File: src/rtl/memory_controller_queued_pkg.sv
// rtl/memory_controller_queued_pkg.sv - shared types for the queued data-memory front end
// Purpose: request/response bus structs, funct3 load encodings, FSM state enum,
//          FIFO entry type and the load-alignment / store-detection helpers.
// Ports:   none (package).
package memory_controller_queued_pkg;

  localparam int ROB_ID_SIZE = 4;

  localparam logic [2:0] F3_LB  = 3'b000;
  localparam logic [2:0] F3_LH  = 3'b001;
  localparam logic [2:0] F3_LW  = 3'b010;
  localparam logic [2:0] F3_LBU = 3'b100;
  localparam logic [2:0] F3_LHU = 3'b101;

  typedef struct packed {
    logic [ROB_ID_SIZE-1:0] rob_id;
    logic [2:0]             funct3;
    logic [31:0]            dmem_addr;
    logic [3:0]             dmem_rmask;
    logic [3:0]             dmem_wmask;
    logic [31:0]            dmem_wdata;
  } ls_mem_bus_t;

  typedef struct packed {
    logic                   ready;
    logic [ROB_ID_SIZE-1:0] rob_id;
    logic [31:0]            rd_data;
    logic [31:0]            dmem_rdata;
    logic                   store;
  } mem_rob_data_bus_t;

  typedef enum logic [1:0] {
    MEM_IDLE  = 2'd0,
    MEM_ISSUE = 2'd1,
    MEM_WAIT  = 2'd2
  } mem_state_t;

  typedef struct packed {
    ls_mem_bus_t req;
    logic        kill;
  } mem_q_entry_t;

  // A non-zero write mask marks a store; anything else is treated as a load.
  function automatic logic is_store(input ls_mem_bus_t r);
    return r.dmem_wmask != 4'b0000;
  endfunction

  // Select and extend the addressed byte/halfword of a word-aligned read.
  function automatic logic [31:0] load_align(input logic [2:0]  funct3,
                                             input logic [1:0]  addr_lo,
                                             input logic [31:0] rdata);
    logic [7:0]  b;
    logic [15:0] h;
    logic [31:0] res;
    b = rdata[{addr_lo, 3'b000} +: 8];
    h = addr_lo[1] ? rdata[31:16] : rdata[15:0];
    case (funct3)
      F3_LB:   res = {{24{b[7]}}, b};
      F3_LBU:  res = {24'h0, b};
      F3_LH:   res = {{16{h[15]}}, h};
      F3_LHU:  res = {16'h0, h};
      default: res = rdata;
    endcase
    return res;
  endfunction

endpackage

File: src/rtl/memory_controller_queued_fifo.sv
// rtl/memory_controller_queued_fifo.sv - circular request FIFO with load-kill support
// Purpose: holds mem_q_entry_t requests in arrival order; kill_loads_i marks every
//          stored load as killed without moving pointers or count.
// Ports:   clk_i, rst_i (sync, active-high); push_i/push_data_i enqueue at tail;
//          pop_i dequeues head; kill_loads_i flush marker; head_o, full_o,
//          empty_o, count_o report FIFO status from registered state.
module mem_req_fifo
  import memory_controller_queued_pkg::*;
#(
  parameter int DEPTH = 4,
  localparam int PW = $clog2(DEPTH),
  localparam int CW = PW + 1
) (
  input  logic         clk_i,
  input  logic         rst_i,
  input  logic         push_i,
  input  mem_q_entry_t push_data_i,
  input  logic         pop_i,
  input  logic         kill_loads_i,
  output mem_q_entry_t head_o,
  output logic         full_o,
  output logic         empty_o,
  output logic [CW-1:0] count_o
);

  mem_q_entry_t  mem_q [DEPTH];
  logic [PW-1:0] head_q, tail_q;
  logic [CW-1:0] count_q, count_d;
  logic          do_push, do_pop;

  assign full_o  = (count_q == CW'(DEPTH));
  assign empty_o = (count_q == '0);
  assign head_o  = mem_q[head_q];
  assign count_o = count_q;

  assign do_push = push_i && !full_o;
  assign do_pop  = pop_i && !empty_o;

  always_comb begin
    count_d = count_q + {{(CW-1){1'b0}}, do_push} - {{(CW-1){1'b0}}, do_pop};
  end

  always_ff @(posedge clk_i) begin
    if (rst_i) begin
      head_q  <= '0;
      tail_q  <= '0;
      count_q <= '0;
    end else begin
      // Stale slots may get marked too; they are rewritten on push, so harmless.
      for (int i = 0; i < DEPTH; i++) begin
        if (kill_loads_i && !is_store(mem_q[i].req)) mem_q[i].kill <= 1'b1;
      end
      // The incoming entry already carries its own kill bit, so it wins here.
      if (do_push) begin
        mem_q[tail_q] <= push_data_i;
        tail_q        <= tail_q + 1'b1;
      end
      if (do_pop) head_q <= head_q + 1'b1;
      count_q <= count_d;
    end
  end

endmodule

File: src/rtl/memory_controller_queued.sv
// rtl/memory_controller_queued.sv - queued data-memory front end for the load/store unit
// Purpose: buffers LSU requests, issues them one at a time on the dmem port and returns
//          aligned load data / store completions to the ROB; a mispredict kills loads.
// Ports:   clk, rst (sync, active-high), branch_mispredict flush pulse;
//          req_valid/req_ready/req request input; dmem_addr/rmask/wmask/wdata,
//          dmem_rdata/dmem_resp memory port; mem_rob_data_o result to ROB;
//          mem_state FSM state; queue_count FIFO occupancy.
module memory_controller_queued
  import memory_controller_queued_pkg::*;
#(
  parameter int QUEUE_DEPTH = 4,
  parameter int ROB_ID_BITS = ROB_ID_SIZE
) (
  input  logic                         clk,
  input  logic                         rst,
  input  logic                         branch_mispredict,
  input  logic                         req_valid,
  output logic                         req_ready,
  input  ls_mem_bus_t                  req,
  output logic [31:0]                  dmem_addr,
  output logic [3:0]                   dmem_rmask,
  output logic [3:0]                   dmem_wmask,
  output logic [31:0]                  dmem_wdata,
  input  logic [31:0]                  dmem_rdata,
  input  logic                         dmem_resp,
  output mem_rob_data_bus_t            mem_rob_data_o,
  output logic [1:0]                   mem_state,
  output logic [$clog2(QUEUE_DEPTH):0] queue_count
);

  mem_state_t   state_q;
  ls_mem_bus_t  inflight_q;
  logic         inflight_kill_q;

  mem_q_entry_t push_entry, head;
  logic         fifo_full, fifo_empty, push, pop;
  logic         inflight_is_load, result_fire;
  logic [ROB_ID_BITS-1:0] rob_id_w;

  assign req_ready = !fifo_full;
  assign push      = req_valid && req_ready;
  assign pop       = (state_q == MEM_IDLE) && !fifo_empty;

  always_comb begin
    push_entry      = '0;
    push_entry.req  = req;
    push_entry.kill = branch_mispredict && !is_store(req);
  end

  mem_req_fifo #(.DEPTH(QUEUE_DEPTH)) u_fifo (
    .clk_i        (clk),
    .rst_i        (rst),
    .push_i       (push),
    .push_data_i  (push_entry),
    .pop_i        (pop),
    .kill_loads_i (branch_mispredict),
    .head_o       (head),
    .full_o       (fifo_full),
    .empty_o      (fifo_empty),
    .count_o      (queue_count)
  );

  assign inflight_is_load = !is_store(inflight_q);

  // Killed heads are popped by 'pop' while the FSM stays idle.
  always_ff @(posedge clk) begin
    if (rst) begin
      state_q         <= MEM_IDLE;
      inflight_q      <= '0;
      inflight_kill_q <= 1'b0;
    end else begin
      unique case (state_q)
        MEM_IDLE: begin
          if (!fifo_empty && !head.kill) begin
            inflight_q      <= head.req;
            // The FIFO's own kill marking lands on the entry we are popping, so catch it here.
            inflight_kill_q <= branch_mispredict && !is_store(head.req);
            state_q         <= MEM_ISSUE;
          end
        end
        MEM_ISSUE: begin
          if (branch_mispredict && inflight_is_load) inflight_kill_q <= 1'b1;
          state_q <= MEM_WAIT;
        end
        MEM_WAIT: begin
          if (branch_mispredict && inflight_is_load) inflight_kill_q <= 1'b1;
          if (dmem_resp) state_q <= MEM_IDLE;
        end
        default: state_q <= MEM_IDLE;
      endcase
    end
  end

  assign mem_state  = state_q;
  assign dmem_addr  = {inflight_q.dmem_addr[31:2], 2'b00};
  assign dmem_wdata = inflight_q.dmem_wdata;
  assign dmem_rmask = (state_q == MEM_ISSUE) ? inflight_q.dmem_rmask : 4'b0000;
  assign dmem_wmask = (state_q == MEM_ISSUE) ? inflight_q.dmem_wmask : 4'b0000;

  // A flush coinciding with the response also suppresses an in-flight load.
  assign result_fire = (state_q == MEM_WAIT) && dmem_resp && !inflight_kill_q &&
                       !(branch_mispredict && inflight_is_load);
  assign rob_id_w    = inflight_q.rob_id;

  always_comb begin
    mem_rob_data_o       = 'x;
    mem_rob_data_o.ready = result_fire;
    if (result_fire) begin
      mem_rob_data_o.rob_id = rob_id_w;
      mem_rob_data_o.store  = !inflight_is_load;
      if (inflight_is_load) begin
        mem_rob_data_o.rd_data    = load_align(inflight_q.funct3, inflight_q.dmem_addr[1:0],
                                               dmem_rdata);
        mem_rob_data_o.dmem_rdata = dmem_rdata;
      end
    end
  end

endmodule

File: config.mk
export PLATFORM = ihp-sg13g2
export DESIGN_NAME = memory_controller_queued
export DESIGN_NICKNAME = d
export VERILOG_FILES = /design/src/rtl/memory_controller_queued_pkg.sv /design/src/rtl/memory_controller_queued_fifo.sv /design/src/rtl/memory_controller_queued.sv
export SDC_FILE = /design/constraint.sdc
export NUM_CORES = 1
export LEC_CHECK = 0
export ABC_AREA = 1
export BUFFER_PORTS_ARGS = -buffer_cell sg13g2_buf_4
export CAP_MARGIN = 30
export CORE_ASPECT_RATIO = 1.4
export CORE_MARGIN = 22
export CORE_UTILIZATION = 60
export CTS_CLUSTER_DIAMETER = 60
export DETAILED_ROUTE_END_ITERATION = 7
export PLACE_DENSITY_LB_ADDON = 0.1
export SETUP_SLACK_MARGIN = 0.02
export SKIP_LAST_GASP = 1
export SYNTH_ARGS = -nofsm -noshare
export SYNTH_HDL_FRONTEND = slang
export SYNTH_SLANG_ARGS = --single-unit
File: constraint.sdc
create_clock -name clk -period 2.8 [get_ports clk]
set_clock_uncertainty 0.1 [all_clocks]
set_input_delay 0.56 -clock clk [delete_from_list [all_inputs] [get_ports clk]]
set_output_delay 0.56 -clock clk [all_outputs]
set_load 0.005 [all_outputs]
==> impl_metrics.json, run 1 <==
{
  "drcViolationCount": 0,
  "critical_path.max_fanout": 8,
  "post-cts-setup-buffers": 0,
  "post_cts_hold_buffer_count": 0,
  "avgRoutedWirePerCell_um": 24.3,
  "layout_common_cells": "sg13g2_o21ai_1 (496), sg13g2_dfrbpq_1 (411), sg13g2_tiehi (411), sg13g2_nand2_1 (371), sg13g2_buf_4 (263)",
  "reg2reg_depth": 10,
  "worst_ep_required_time_ps": 2850,
  "place_hpwl_um": 55200,
  "area_growth_syn_to_layout_pct": 21.7,
  "ys.warnings.count": 1,
  "final_min_period_over_clock_period_pct": 78.0,
  "setup-tns-final_ps": 0,
  "drive_above_1_share_pct": 12.0,
  "maximum_number_of_pins_on_one_net_before_global_route_repair": 9,
  "synth-seq-cells": 411,
  "worst_slew_pin_slew_ps": 517,
  "outcome": "finished clean",
  "achievable-frequency_mhz": 458,
  "hold_violations": 0,
  "drv_fanout": 0,
  "numClockSinks": 411,
  "core_region_area_um2": 60800,
  "first_iter_violations": 716,
  "headroom_to_the_max_slew_limit_pct": 79.4,
  "setup_repair_after_global_routing_missed_its_margin": "no",
  "buffer_ports.inserted": 261,
  "num_io_pins": 264,
  "global_route_wire_length_before_repair_um": 110000,
  "setup.worst_path.class": "reg -> reg",
  "cts_resized": 0,
  "nature_of_the_critical_path_endpoint": "register",
  "globalRouteOverflowTotal": 0,
  "num_rows": 77,
  "multi_input_combinational_cell_area_um2": 12000,
  "initial_core_util_pct": 60.3,
  "cts_inserted_buffers": 61,
  "finalWirelength_um": 70400,
  "syn_inst": 2188,
  "power_density_nw_per_um2": 502,
  "avgSynthCellArea_um2": 16.8,
  "fillers": 2814,
  "totalPowerFinal_mw": 22.4,
  "clock_period_minus_final_worst_setup_slack_ps": 2190,
  "num_antenna_cells": 0,
  "die_height_um": 337,
  "routabilityCongestion": 0.626,
  "die-area_um2": 85100,
  "vias_per_cell": 5.57,
  "register_area_um2": 20100,
  "layout.cells.most_common": "sg13g2_o21ai_1",
  "htreeDepth": 3,
  "tapcells": 0,
  "tritoncts": "built",
  "nNetsFinal": 3009,
  "clock_transition_at_path_regs_ps": 20,
  "holdCritPathClass": "reg -> reg",
  "max-vdd-ir-drop_uv": 8370,
  "dominantRegCellSynth": "sg13g2_dfrbpq_1",
  "dr.pass1.iters": 5,
  "ant_nets": 0,
  "dr_total_vias": 16132,
  "setup_viol": 0,
  "hold_path_depth": 2,
  "max_cap_viol_count": 0,
  "antenna_found_initial": 0,
  "timing_max_transition_violations_final": 0,
  "first_global_vias": 16316,
  "cts_root_buffer": "sg13g2_buf_16",
  "clock_tree.buffer_depth": 3,
  "synth_area_um2": 36700,
  "cp_data_arrival_time_ps": 2230,
  "die_x_um": 253,
  "synth_sequential_area_ratio_pct": 54.9,
  "yosysUniqueCellTypes": 30,
  "insertion_delay_ps": 280,
  "crit_path_start_kind": "register",
  "power.static_leakage_nw": 1300,
  "global_route.usage.total_pct": 10.7
}
==> worst paths after layout <==
| path | start | slack (ps) | end |
|---|---|---|---|
| worst max register to register | register | 610 | dmem_addr[24] |
| worst min-delay path | u_fifo.mem_q[0][7] | 190 | u_fifo.mem_q[0][7] |
| worst min register to register | u_fifo.mem_q[0][7] | 190 | u_fifo.mem_q[0][7] |
| worst max-delay path | register | 610 | dmem_addr[24] |
==> worst max-delay path: stages (launching register included) <==
cell	delay [ps]
sg13g2_dfrbpq_1	320
sg13g2_buf_1	260
sg13g2_inv_4	90
sg13g2_nand2_1	50
sg13g2_nand3_1	70
sg13g2_a21oi_1	420
sg13g2_buf_4	270
sg13g2_buf_1	150
sg13g2_buf_1	180
sg13g2_o21ai_1	80
sg13g2_a21oi_1	70
==> synth_stat cells (2+ instances only) <==
library cell,count,area share (%)
sg13g2_nor2b_1,7,0.17
sg13g2_nand4_1,2,0.059
sg13g2_nor3_1,11,0.27
sg13g2_nor2_1,36,0.71
sg13g2_a21oi_1,250,6.2
sg13g2_o21ai_1,496,12
sg13g2_buf_1,137,2.7
sg13g2_nand2_1,371,7.3
sg13g2_inv_2,4,0.079
sg13g2_buf_16,27,3.3
sg13g2_buf_2,46,1.1
sg13g2_nand3_1,44,1.1
sg13g2_nand2b_1,19,0.47
sg13g2_inv_1,185,2.7
sg13g2_and3_1,2,0.069
sg13g2_buf_4,42,1.7
sg13g2_mux2_1,75,3.7
sg13g2_dfrbpq_1,411,55
sg13g2_inv_4,2,0.059
sg13g2_buf_8,11,0.71
==> sequential cells by signal, indices dropped and copies added, names as in the netlist, named ones only <==
signal,cells
u_fifo.head_q,2
dmem_addr,30
u_fifo.mem_q,320
inflight_kill_q,1
rob_id_w,4
u_fifo.count_o,3
mem_state,2
dmem_wdata,32
inflight_q,13
u_fifo.tail_q,2
==> report_power, final <==
group | switching (mW) | total [mW] | internal (mW)
clock network | 1.71 | 5.08 | 3.38
registers | 0.837 | 12.0 | 11.2
logic | 2.94 | 5.33 | 2.39
==> layer usage <==
| layer | part of all wire, % | up-vias | GRT usage [%] | wire length (µm) |
|---|---|---|---|---|
| Metal1 | - | 8488 | - | - |
| Metal2 | 54 | 7328 | 27.5 | 37900 |
| Metal3 | 44 | 314 | 16.6 | 30600 |
| Metal4 | 2.6 | 2 | 0.0981 | 1850 |
| Metal5 | 0.0085 | - | 0 | 6 |
==> area by class of cell <==
type	count	area share [%]
repair buffers	494	12.4
clock buffers	65	6.60
clock inverters	2	0.0366
multi-input cells	1321	26.8
tie cells	413	6.71
inverters	191	2.37
flip-flops and latches	411	45.1
==> stage by stage <==
step / hold slack [ps] / utilization [%] / setup slack (ps) / cell area, µm² / std cells
after floorplan: 167 / - / 1020 / 39700 / 2599
after global placement: 177 / 68.6 / 575 / 41700 / 2830
after detailed placement: 180 / 68.6 / 577 / 41700 / 2830
after CTS: 189 / 73.5 / 560 / 44600 / 2897
after global routing: 196 / 73.5 / 374 / 44600 / 2897
final: 186 / 73.5 / 615 / 44600 / 2897
==> cell families after synthesis <==
logic type      Yosys count  synth area share (%)
xor+xnor                  2                0.0792
other cells               2                0.0396
flops                   411                  54.9
buf+inv                 454                  12.4
mux                      75                  3.71
simple gates            497                  10.3
compound gates          747                  18.5
No activity file was read; power rests on OpenSTA's default activity.
==> run 2: changes to the inputs <==
CORE_UTILIZATION = 53   (was 60)
clock period = 1.8 ns   (was 2.8 ns; I/O delays follow)
==> run 2 against run 1 <==
Effect of this change: setup slack worse by 540 ps; register-to-register slack worse by 410 ps; first-iteration DRC count down 15%; count of clock-buffer cells in the layout up 1; critical path type is now reg -> out; sequential share of layout area down 0.51 points; utilization down 7.9 points; routed wire length up 2.0%.
==> impl_metrics.json, run 2 (synthesis results as in run 1) <==
{
  "drv_fanout": 0,
  "nNetsFinal": 3045,
  "crit_path_start_kind": "register",
  "outcome": "finished clean",
  "crit-reg2reg-launch": "mem_state[0]",
  "register_area_um2": 20100,
  "worstHoldStart": "req_valid",
  "core_region_area_um2": 68900,
  "clock_transition_at_path_regs_ps": 30,
  "post-route-util_pct": 65.6,
  "power.static_leakage_nw": 1770,
  "max-vdd-ir-drop_uv": 19100,
  "initial_core_util_pct": 53.2,
  "layout_common_cells": "sg13g2_o21ai_1 (496), sg13g2_tiehi (411), sg13g2_dfrbpq_1 (408), sg13g2_nand2_1 (370), sg13g2_buf_4 (274)",
  "drcViolationCount": 0,
  "setup_repair_after_global_routing_missed_its_margin": "yes",
  "global_route.usage.total_pct": 9.83,
  "routabilityCongestion": 0.532,
  "first_global_vias": 16434,
  "nature_of_the_critical_path_endpoint": "output port",
  "setup_viol": 0,
  "dr.pass1.iters": 5,
  "drive_above_1_share_pct": 13.3,
  "clock_tree.buffer_depth": 3,
  "finalWirelength_um": 71800,
  "cp_data_arrival_time_ps": 1260,
  "worst_ep_required_time_ps": 1340,
  "buffer_ports.inserted": 261,
  "htreeDepth": 3,
  "avgRoutedWirePerCell_um": 24.5,
  "tapcells": 0,
  "largest_reg_flops": 320,
  "antenna_found_initial": 0,
  "first_iter_violations": 608,
  "die_x_um": 266,
  "multi_input_combinational_cell_area_um2": 12000,
  "achievable-frequency_mhz": 580,
  "totalPowerFinal_mw": 35.3,
  "num_io_pins": 264,
  "hold_violations": 0,
  "area_growth_syn_to_layout_pct": 23.2,
  "regMostFlops": "u_fifo.mem_q",
  "detailedPlace.worstSlack_ps": 125,
  "post_cts_hold_buffer_count": 0,
  "final_min_period_over_clock_period_pct": 95.8,
  "cts_inserted_buffers": 61,
  "vias_per_cell": 5.43,
  "insertion_delay_ps": 290,
  "hold_path_end": "u_fifo.tail_q[0]",
  "layout.cells.most_common": "sg13g2_o21ai_1",
  "numClockSinks": 411,
  "headroom_to_the_max_slew_limit_pct": 89.5,
  "reg2reg_depth": 8,
  "cts_root_buffer": "sg13g2_buf_16",
  "critical_path.max_fanout": 7,
  "num_antenna_cells": 0,
  "holdCritPathClass": "in -> reg",
  "timing_max_transition_violations_final": 0,
  "num_rows": 82,
  "critical_path.reg2reg.endpoint": "dmem_addr[3]",
  "global_route_wire_length_before_repair_um": 111000,
  "max_cap_viol_count": 0,
  "power_density_nw_per_um2": 781,
  "dr_total_vias": 15939,
  "die_height_um": 355,
  "hold_path_depth": 3,
  "fillers": 3470,
  "tritoncts": "built",
  "ant_nets": 0,
  "globalRouteOverflowTotal": 0,
  "setup.worst_path.class": "reg -> out",
  "worst_slew_pin_slew_ps": 264,
  "worst_slack_ps": 75.7,
  "place_hpwl_um": 56300,
  "die-area_um2": 94600,
  "maximum_number_of_pins_on_one_net_before_global_route_repair": 9,
  "r2r_slack_ps": 200,
  "clock_period_minus_final_worst_setup_slack_ps": 1720
}
run 2: cell types whose count changed in the layout (fill, tap and decap cells not counted), sizes merged:
cell and delta:
buf +37
run 2: worst max-delay path by stage:
stage	from	endpoint	slack, ps
after floorplan	dmem_rdata[31]	mem_rob_data_o[54]	420
after global placement	dmem_rdata[31]	mem_rob_data_o[50]	140
after detailed placement	dmem_rdata[31]	mem_rob_data_o[54]	120
after CTS	inflight_q[40]	mem_rob_data_o[54]	20
after global routing	inflight_q[40]	mem_rob_data_o[41]	-30
final	inflight_q[40]	mem_rob_data_o[41]	80
run 2: critical path, cell delays in order (launching register included):
cell	delay [ps]
sg13g2_dfrbpq_2	220
sg13g2_inv_4	40
sg13g2_o21ai_1	100
sg13g2_nand4_1	150
sg13g2_nand2b_2	210
sg13g2_buf_8	120
sg13g2_nand3_1	50
sg13g2_buf_4	100
run 2: metal layers:
| metal | vias up | routed length (µm) | global-route usage [%] |
|---|---|---|---|
| Metal1 | 8564 | - | - |
| Metal5 | - | 0 | 0 |
| Metal2 | 7155 | 37300 | 23.7 |
| Metal3 | 220 | 33400 | 16.3 |
| Metal4 | 0 | 1160 | 0 |
run 2: through the flow:
stage                     instance area, µm²  hold WS (ps)  std cells  setup TNS [ps]
after floorplan                        39700           167       2599               0
after global placement                 42000           177       2853               0
after detailed placement               42000           181       2853               0
after CTS                              45000           129       2926               0
after global routing                   45200           127       2934            -230
final                                  45200           179       2934               0
run 2: area by class of cell:
class / instances / share of cell area [%]
clock inverters: 2 / 0.0241
repair buffers: 530 / 13.3
clock buffers: 66 / 6.58
multi-input cells: 1321 / 26.5
inverters: 191 / 2.36
tie cells: 413 / 6.64
flip-flops and latches: 411 / 44.6
run 2: repair_timing:
item,4_1_cts,5_1_grt
endpoints found under the setup margin,30,31
endpoints found under the hold margin,0,0
setup buffers,5,8
gates resized for setup,8,15
pin swaps,0,2
run 2: power by group:
group	internal, mW	switching [mW]	total, mW
registers	17.4	1.24	18.6
clock network	5.29	2.69	7.98
logic	3.97	4.72	8.70
total	26.6	8.66	35.3
==> run 3: changes to the inputs <==
BUFFER_PORTS_ARGS = unset   (was -buffer_cell sg13g2_buf_4)
CORE_UTILIZATION = 56   (was 53)
DONT_BUFFER_PORTS = 1   (was unset)
==> run 3 against run 2 <==
Effect of this change: sequential share of layout area grew 4.2 points; register-to-register slack lost 50 ps; non-clock buffer count shrank 274; total power shrank 3.5%; critical path type unchanged; critical endpoint is now mem_rob_data_o[37].
==> impl_metrics.json, run 3 (synthesis results as in run 1) <==
{
  "outcome": "finished clean",
  "area_growth_syn_to_layout_pct": 12.5,
  "setup.worst_path.class": "reg -> out",
  "cts_root_buffer": "sg13g2_buf_16",
  "psw_mw": 8.33,
  "detailedPlace.worstSlack_ps": 159,
  "num_io_pins": 264,
  "clock_period_minus_final_worst_setup_slack_ps": 1670,
  "vias_per_cell": 5.66,
  "layout.cells.most_common": "sg13g2_o21ai_1",
  "cts_inserted_buffers": 62,
  "timing_max_transition_violations_final": 0,
  "global_route_wire_length_before_repair_um": 104000,
  "first_global_vias": 15369,
  "setup_viol": 0,
  "fillers": 3267,
  "cp_data_arrival_time_ps": 1210,
  "critical_path.max_fanout": 8,
  "clock_tree.buffer_depth": 3,
  "power.static_leakage_nw": 1690,
  "regMostFlops": "u_fifo.mem_q",
  "hold_violations": 0,
  "avgRoutedWirePerCell_um": 25.2,
  "buffer_ports.inserted": 0,
  "routabilityCongestion": 0.570,
  "worst_ep_required_time_ps": 1340,
  "power_density_nw_per_um2": 825,
  "worst_slew_pin_slew_ps": 307,
  "headroom_to_the_max_slew_limit_pct": 87.7,
  "initial_core_util_pct": 56.9,
  "die_x_um": 260,
  "post-route-util_pct": 64.0,
  "routedLengthmetal2_um": 36200,
  "nature_of_the_critical_path_endpoint": "output port",
  "r2r_slack_ps": 150,
  "global_route.usage.total_pct": 9.61,
  "num_antenna_cells": 0,
  "p_int_mw": 25.7,
  "drv_fanout": 0,
  "maximum_number_of_pins_on_one_net_before_global_route_repair": 11,
  "power.sequential.fraction_pct": 54.9,
  "drcViolationCount": 0,
  "finalWirelength_um": 67000,
  "antenna_found_initial": 0,
  "htreeDepth": 3,
  "numClockSinks": 411,
  "layout_common_cells": "sg13g2_o21ai_1 (496), sg13g2_tiehi (411), sg13g2_dfrbpq_1 (410), sg13g2_nand2_1 (370), sg13g2_a21oi_1 (250)",
  "tapcells": 0,
  "holdCritPathClass": "in -> reg",
  "wl_metal4_um": 1490,
  "power_frac_comb_pct": 21.4,
  "die_height_um": 347,
  "crit_path_start_kind": "register",
  "register_area_um2": 20100,
  "metal3_length_um": 29300,
  "die-area_um2": 90300,
  "tritoncts": "built",
  "num_rows": 79,
  "totalPowerFinal_mw": 34.0,
  "clk_network_pwr_share_pct": 23.8,
  "dr_total_vias": 15060,
  "ant_nets": 0,
  "multi_input_combinational_cell_area_um2": 12000,
  "place_hpwl_um": 52800,
  "drive_above_1_share_pct": 4.59,
  "max-vdd-ir-drop_uv": 35400,
  "core_region_area_um2": 64500,
  "final_min_period_over_clock_period_pct": 93.0,
  "max_cap_viol_count": 0,
  "setup_repair_after_global_routing_missed_its_margin": "yes",
  "globalRouteOverflowTotal": 0,
  "largest_reg_flops": 320,
  "worst_slack_ps": 126,
  "dr.pass1.iters": 5,
  "achievable-frequency_mhz": 598,
  "switching_share_pct": 24.5,
  "first_iter_violations": 761,
  "insertion_delay_ps": 280,
  "nNetsFinal": 2772,
  "clock_transition_at_path_regs_ps": 30
}
==> run 3: final timing paths <==
path	start	endpoint	depth (start not counted)
min	rst	u_fifo.tail_q[0]	1
max reg2reg	register	dmem_wdata[4]	7
max	inflight_q[41]	mem_rob_data_o[37]	8
min reg2reg	u_fifo.mem_q[3][25]	u_fifo.mem_q[3][25]	2
==> run 3: power by group through the flow <==
stage                     Clock [mW]  Combinational, mW  Sequential (mW)
after detailed placement           0               7.22             18.8
final                           8.09               7.28             18.7
after floorplan                    0               5.97             18.2
after global routing            8.48               8.30             19.0
after global placement             0               7.00             18.7
after CTS                       8.17               7.28             18.7
==> run 3: cell type report <==
cell class / count / share of cell area [%]
flip-flops and latches: 411 / 48.8
repair buffers: 256 / 4.96
inverters: 191 / 2.56
clock buffers: 67 / 7.37
multi-input cells: 1321 / 29.0
tie cells: 413 / 7.27
clock inverters: 1 / 0.0176
==> run 3: timing repair <==
item                       CTS  global route
cloned                       0             0
hold buffers                 0             0
pin swaps                    1             1
setup endpoints to repair   18            30
gates resized for setup      2             6
setup buffers                0             4
==> run 3: per-stage QoR <==
step | instances | setup TNS [ps] | hold slack [ps] | cell area (µm²)
finish | 2660 | 0 | 40.0 | 41300
detailed placement | 2588 | 0 | 180 | 38200
global placement | 2588 | 0 | 177 | 38200
CTS | 2656 | 0 | 6.52 | 41200
global route | 2660 | -6.25 | 4.14 | 41300
floorplan | 2599 | 0 | 167 | 39700
==> run 3: critical path, cell delays in order, from the launching register on <==
cell and delay, ps:
sg13g2_dfrbpq_2 210, sg13g2_inv_2 90, sg13g2_buf_2 120, sg13g2_buf_2 110
sg13g2_nand2b_1 70, sg13g2_o21ai_1 70, sg13g2_nor2_1 60, sg13g2_a21oi_1 90
sg13g2_o21ai_1 110
==> run 3: per-layer routing <==
metal / part of all wire (%) / track usage, % / up-vias
Metal1: - / - / 8006
Metal2: 54 / 24.2 / 6841
Metal5: 0 / 0 / -
Metal3: 44 / 15.0 / 213
Metal4: 2.2 / 0.195 / 0
